`config.mk`:
```
export PLATFORM = asap7
export DESIGN_NAME = rr_arb_vr
export DESIGN_NICKNAME = d
export VERILOG_FILES = /design/src/rtl/stream_pkg.sv /design/src/rtl/rr_pick.sv /design/src/rtl/rr_arb_vr.sv
export SDC_FILE = /design/constraint.sdc
export NUM_CORES = 1
export LEC_CHECK = 0
export ABC_CLOCK_PERIOD_IN_PS = 310
export BUFFER_PORTS_ARGS = -buffer_cell BUFx2_ASAP7_75t_R
export CAP_MARGIN = 20
export CELL_PAD_IN_SITES_DETAIL_PLACEMENT = 2
export CELL_PAD_IN_SITES_GLOBAL_PLACEMENT = 2
export CORE_ASPECT_RATIO = 1.2
export CORE_UTILIZATION = 28
export CORNER = BC
export DETAILED_ROUTE_END_ITERATION = 7
export HOLD_SLACK_MARGIN = 10.0
export PLACE_DENSITY_LB_ADDON = 0.1
export SLEW_MARGIN = 10
export SYNTH_ARGS = -nofsm -noshare
export SYNTH_HDL_FRONTEND = slang
export SYNTH_SLANG_ARGS = --single-unit
```
`constraint.sdc`:
```
# times in ps, capacitances in fF
create_clock -name clk -period 310 [get_ports clk]
set_clock_uncertainty 15 [all_clocks]
set_input_delay 15.5 -clock clk [delete_from_list [all_inputs] [get_ports clk]]
set_output_delay 15.5 -clock clk [all_outputs]
set_load 1 [all_outputs]
```
`src/rtl/stream_pkg.sv`:
```
// Shared types and helpers for the valid/ready stream blocks.
package stream_pkg;

    // Arbiter packet state: IDLE picks a new winner, LOCKED holds it to the last beat.
    typedef enum logic {ARB_IDLE, ARB_LOCKED} arb_state_e;

    // Modulo-n increment. Wraps n-1 back to 0, so non-power-of-two counts never overflow.
    function automatic int unsigned next_idx(input int unsigned idx, input int unsigned n);
        if (idx + 1 >= n) begin
            return 0;
        end
        return idx + 1;
    endfunction

endpackage

```
`src/rtl/rr_pick.sv`:
```
// Rotating priority encoder: returns the first set request at or after ptr,
// wrapping from P_NUM_IN-1 back to 0. Purely combinational.
module rr_pick #(
    parameter int P_NUM_IN = 4,
    localparam int P_IDX_WIDTH = $clog2(P_NUM_IN)
) (
    input  logic [P_NUM_IN-1:0]    req,
    input  logic [P_IDX_WIDTH-1:0] ptr,
    output logic                   any,
    output logic [P_IDX_WIDTH-1:0] idx
);

    // Scan from the farthest candidate back towards ptr so the nearest one wins.
    always_comb begin
        int cand;
        any  = |req;
        idx  = '0;
        cand = 0;
        for (int k = P_NUM_IN - 1; k >= 0; k--) begin
            cand = int'(ptr) + k;
            if (cand >= P_NUM_IN) begin
                cand = cand - P_NUM_IN;
            end
            if (req[P_IDX_WIDTH'(cand)]) begin
                idx = P_IDX_WIDTH'(cand);
            end
        end
    end

endmodule

```
`src/rtl/rr_arb_vr.sv`:
```
// Packet-aware round-robin arbiter for valid/ready streams with a registered output.
//
// Handshake: a beat moves across an interface on a rising clk edge where both
// valid and ready are 1. valid and its payload are held by the source until
// accepted; ready may depend combinationally on valid only on the input side.
module rr_arb_vr
    import stream_pkg::*;
#(
    parameter int P_NUM_IN     = 4,
    parameter int P_DATA_WIDTH = 32,
    parameter int P_IDX_WIDTH  = $clog2(P_NUM_IN)
) (
    input  logic                             clk,
    input  logic                             rst,
    input  logic [P_NUM_IN-1:0]              valid_in,
    input  logic [P_NUM_IN*P_DATA_WIDTH-1:0] data_in,
    input  logic [P_NUM_IN-1:0]              last_in,
    output logic [P_NUM_IN-1:0]              ready_in,
    output logic                             valid_out,
    output logic [P_DATA_WIDTH-1:0]          data_out,
    output logic                             last_out,
    output logic [P_IDX_WIDTH-1:0]           src_out,
    input  logic                             ready_out
);

    arb_state_e             state;
    arb_state_e             state_next;
    logic [P_IDX_WIDTH-1:0] rr_ptr;
    logic [P_IDX_WIDTH-1:0] rr_ptr_next;
    logic [P_IDX_WIDTH-1:0] lock_idx;
    logic [P_IDX_WIDTH-1:0] lock_idx_next;

    logic                    pick_any;
    logic [P_IDX_WIDTH-1:0]  pick_idx;
    logic                    have_grant;
    logic [P_IDX_WIDTH-1:0]  grant_idx;
    logic                    can_accept;
    logic                    xfer;
    logic [P_DATA_WIDTH-1:0] sel_data;
    logic                    sel_last;

    rr_pick #(.P_NUM_IN(P_NUM_IN)) u_pick (
        .req (valid_in),
        .ptr (rr_ptr),
        .any (pick_any),
        .idx (pick_idx)
    );

    assign can_accept = !valid_out || ready_out;
    assign have_grant = (state == ARB_LOCKED) ? 1'b1 : pick_any;
    assign grant_idx  = (state == ARB_LOCKED) ? lock_idx : pick_idx;
    assign xfer       = |(valid_in & ready_in);

    // One-hot ready towards the granted input; forced low while reset is held.
    always_comb begin
        ready_in = '0;
        if (!rst && can_accept && have_grant) begin
            ready_in[grant_idx] = 1'b1;
        end
    end

    // Payload mux for the granted input.
    always_comb begin
        sel_data = '0;
        sel_last = 1'b0;
        for (int i = 0; i < P_NUM_IN; i++) begin
            if (grant_idx == P_IDX_WIDTH'(i)) begin
                sel_data = data_in[i*P_DATA_WIDTH +: P_DATA_WIDTH];
                sel_last = last_in[i];
            end
        end
    end

    // Next-state logic: lock on a non-last beat, release and advance pointer on last.
    always_comb begin
        state_next    = state;
        rr_ptr_next   = rr_ptr;
        lock_idx_next = lock_idx;
        case (state)
            ARB_IDLE: begin
                if (xfer) begin
                    if (sel_last) begin
                        rr_ptr_next = P_IDX_WIDTH'(next_idx(32'(grant_idx), 32'(P_NUM_IN)));
                    end else begin
                        state_next    = ARB_LOCKED;
                        lock_idx_next = grant_idx;
                    end
                end
            end
            ARB_LOCKED: begin
                if (xfer && sel_last) begin
                    state_next  = ARB_IDLE;
                    rr_ptr_next = P_IDX_WIDTH'(next_idx(32'(lock_idx), 32'(P_NUM_IN)));
                end
            end
            default: state_next = ARB_IDLE;
        endcase
    end

    // Arbitration state registers.
    always_ff @(posedge clk or posedge rst) begin
        if (rst) begin
            state    <= ARB_IDLE;
            rr_ptr   <= '0;
            lock_idx <= '0;
        end else begin
            state    <= state_next;
            rr_ptr   <= rr_ptr_next;
            lock_idx <= lock_idx_next;
        end
    end

    // Output register: reload on transfer (no bubble), clear valid once drained.
    always_ff @(posedge clk or posedge rst) begin
        if (rst) begin
            valid_out <= 1'b0;
            data_out  <= '0;
            last_out  <= 1'b0;
            src_out   <= '0;
        end else if (xfer) begin
            valid_out <= 1'b1;
            data_out  <= sel_data;
            last_out  <= sel_last;
            src_out   <= grant_idx;
        end else if (ready_out) begin
            valid_out <= 1'b0;
        end
    end

endmodule

```
==> summary.txt <==
Die W -> 14.36 µm
Clock Latency Late Sink -> 42 ps
Post-synthesis cell type count -> 31
Worst Hold End -> data_out[6]$_DFFE_PP0P_
Period Utilization, post-route -> 0.9772
Die Span Y -> 16.83 µm
Hold crit path type -> input port to register
Register area -> 15.54 µm²
Number of top-level pins -> 179
Drt initial violations -> 121
Clk slew on worst S/H paths -> 18 ps
Core footprint -> 179.5 µm²
Max_cap viols -> 0
Synth Area per Inst -> 0.1126 µm²
Post-Syn Area -> 51.34 µm²
WL/cell -> 2.032 µm
First-pass GRT wire length -> 2905 µm
Total power -> 2.385 mW
CTS sink cnt -> 41
#FFs+latches synth -> 41
Global route total overflow -> 0
Power per cell area -> 28,720 nW/µm²
Slew @ Worst Pin -> 104.0 ps
Routed Antenna Nets -> 0
CTS tree -> built
Synth top area share -> 0.3028
CP startpoint kind -> register
WP data required -> 325 ps
Final hold slack -> 9.922 ps
Worst R2R End -> data_out[9]$_DFFE_PP0P_
Switching portion of total power -> 0.4187
Syn Inst Count -> 456
Finish-stage setup viols -> 0
Reg2Reg Setup Slack -> 7 ps
Min-delay src -> data_in[38]
Area taken by multi-input logic gates -> 27.96 µm²
Comb power frac -> 0.763
Fin. max-slew vios -> 0
Area grow syn2layout -> 61.74%
Internal -> 1.386 mW
Initial core utilization -> 0.2860
Drt first pass iters -> 3
Clock group share of total power -> 0.053
CTS max path bufs -> 2
Sequential fraction of design power -> 0.184
Status -> finished clean
Vias per cell -> 5.934
RSZ-0062 raised after global routing -> yes
Dpl hpwl -> 1314 µm
Yosys Warn Count -> 1
Vias in the first global route -> 6,008
Lkg Pwr -> 44.68 nW
CP Capture Type -> register
Total Wirelength -> 1965 µm
Hold Vio Cnt, Final -> 0
Sw Pwr -> 998.6 µW
CTS buffer count -> 5
CTS H-tree lvls -> 2
Die area -> 241.7 µm²
Share of cells above drive strength 1 -> 0.5623
Sequential element share of the synthesized area -> 0.3028
DRC -> 0
Nets@finish -> 997
# rows -> 54
Crit path DAT -> 318 ps
Max VDD drop -> 5.121 mV
Max-slew headroom -> 0.6749
Minimum clock period -> 302.9 ps
Reg2reg path depth -> 12
GR Util All Layers -> 0.09332
Root Driver -> BUFx4
Cell taking the most area after synthesis -> DFFASRHQNx1
Commonest non-fill, non-tap cell in the layout -> BUFx2
Reg2reg start -> rr_ptr[1]$_DFFE_PP0P_
Sum Neg Setup Slack -> 0 ps
Crit Path Class -> register to register
Ant diodes -> 0
# fillers -> 1,388
Vias -> 5,738
Largest cells by area after synthesis -> DFFASRHQNx1, OA211x2, NAND2x1, INVx1, OAI21x1
RD Place Congestion -> 0.5676
Port bufs -> 178
Final Core Density -> 0.4626
Max Fclk -> 3.301 GHz
Crit Path Max Fanout -> 42
Commonest cells after routing, fill and taps aside -> BUFx2, INVx1, NAND2x1
Hold depth -> 6
Largest net degree at the start of global routing -> 43
==> cells by family after synthesis <==
kind of cell / share of synthesized area
compound gates: 0.2962
buf+inv: 0.1517
other cells: 0.0008520
flops: 0.3028
xor+xnor: 0.003124
simple gates: 0.2454
==> timing repair <==
| action | 4_1_cts | 5_1_grt |
|---|---|---|
| endpoints found under the setup margin | 0 | 18 |
| hold buffers | 156 | 32 |
| setup buffers | 0 | 3 |
| resized for setup | 0 | 2 |
| hold endpoints to repair | 77 | 17 |
==> state kept, by name, indices dropped and copies added, names as in the netlist <==
signal and cells:
data_out 32, src_out 2, state 1, valid_out 1, rr_ptr 2, lock_idx 2, last_out 1
==> area by class of cell <==
cell class,instances,area share
tie,41,0.02160
sequential,41,0.1872
multi-input combinational,271,0.3368
clock inverter,1,0.0008780
tap,108,0.03793
timing repair buffer,388,0.3480
inverter,110,0.05847
clock buffer,7,0.009131
==> routing by layer <==
metal  GRT usage  routed length (µm)  up-vias
M7             0                   0        -
M6             0                   0        0
M5       0.03266                 105        2
M4       0.02496                 128      115
M3        0.2090                1035      264
M2        0.1838                 695     3092
M1             -                   -     2265
==> critical path, stage by stage (launching register included) <==
cell         delay (ps)
DFFASRHQNx1          44
BUFx6f               17
AND3x1               22
OR3x1                19
OA31x2               29
BUFx10               24
NAND2x1               8
OA211x2              28
BUFx2                14
OR3x1                19
BUFx2                15
OAI21x1               5
BUFx2                15
==> how the worst max path moves through the flow <==
| stage | startpoint | to | slack, ps | depth (start not counted) |
|---|---|---|---|---|
| finish | rr_ptr[1]$_DFFE_PP0P_ | data_out[9]$_DFFE_PP0P_ | 7 | 12 |
| global route | rr_ptr[1]$_DFFE_PP0P_ | data_out[9]$_DFFE_PP0P_ | 0.3 | 12 |
| CTS | rr_ptr[1]$_DFFE_PP0P_ | data_out[9]$_DFFE_PP0P_ | 1 | 11 |
| detailed placement | rr_ptr[1]$_DFFE_PP0P_ | data_out[4]$_DFFE_PP0P_ | 24 | 8 |
| global placement | rr_ptr[1]$_DFFE_PP0P_ | valid_out$_DFFE_PP0P_ | 29 | 8 |
| floorplan | rst | lock_idx[0]$_DFFE_PP0P_ | 17 | 8 |
==> stage by stage <==
step	worst slack, ps	std cells	cell area [µm²]
detailed placement	23.66	768	68.10
CTS	0.9642	932	80.31
global placement	28.80	768	68.10
global route	0.2946	967	83.03
finish	7.067	967	83.03
floorplan	16.61	496	53.09
==> synth_stat cells <==
cell,count
AND2x2,6
BUFx4f,2
TIEHIx1,1
INVx1,108
AO21x1,9
OA31x2,2
AND2x4,1
OR4x1,4
AO22x1,4
NOR3x1,2
OA21x2,5
AND3x1,10
AND4x1,4
NAND2x1,70
AOI22x1,1
OA211x2,67
OAI21x1,36
BUFx2,16
BUFx3,11
OR5x1,1
DFFASRHQNx1,41
AOI21x1,2
OR3x1,36
XNOR2x2,1
OA33x2,1
BUFx6f,4
OR2x2,1
AO32x1,2
INVx2,2
AOI211x1,1
NOR2x1,5
==> power by group through the flow <==
stage	logic, mW	registers [mW]	clock network (mW)
2_1_floorplan	1.18	0.430	0
3_3_place_gp	1.43	0.447	0
3_5_place_dp	1.44	0.448	0
4_1_cts	1.73	0.443	0.129
5_1_grt	1.91	0.446	0.134
6_report	1.82	0.438	0.126
Note: power is estimated with default switching activity, not from simulation.
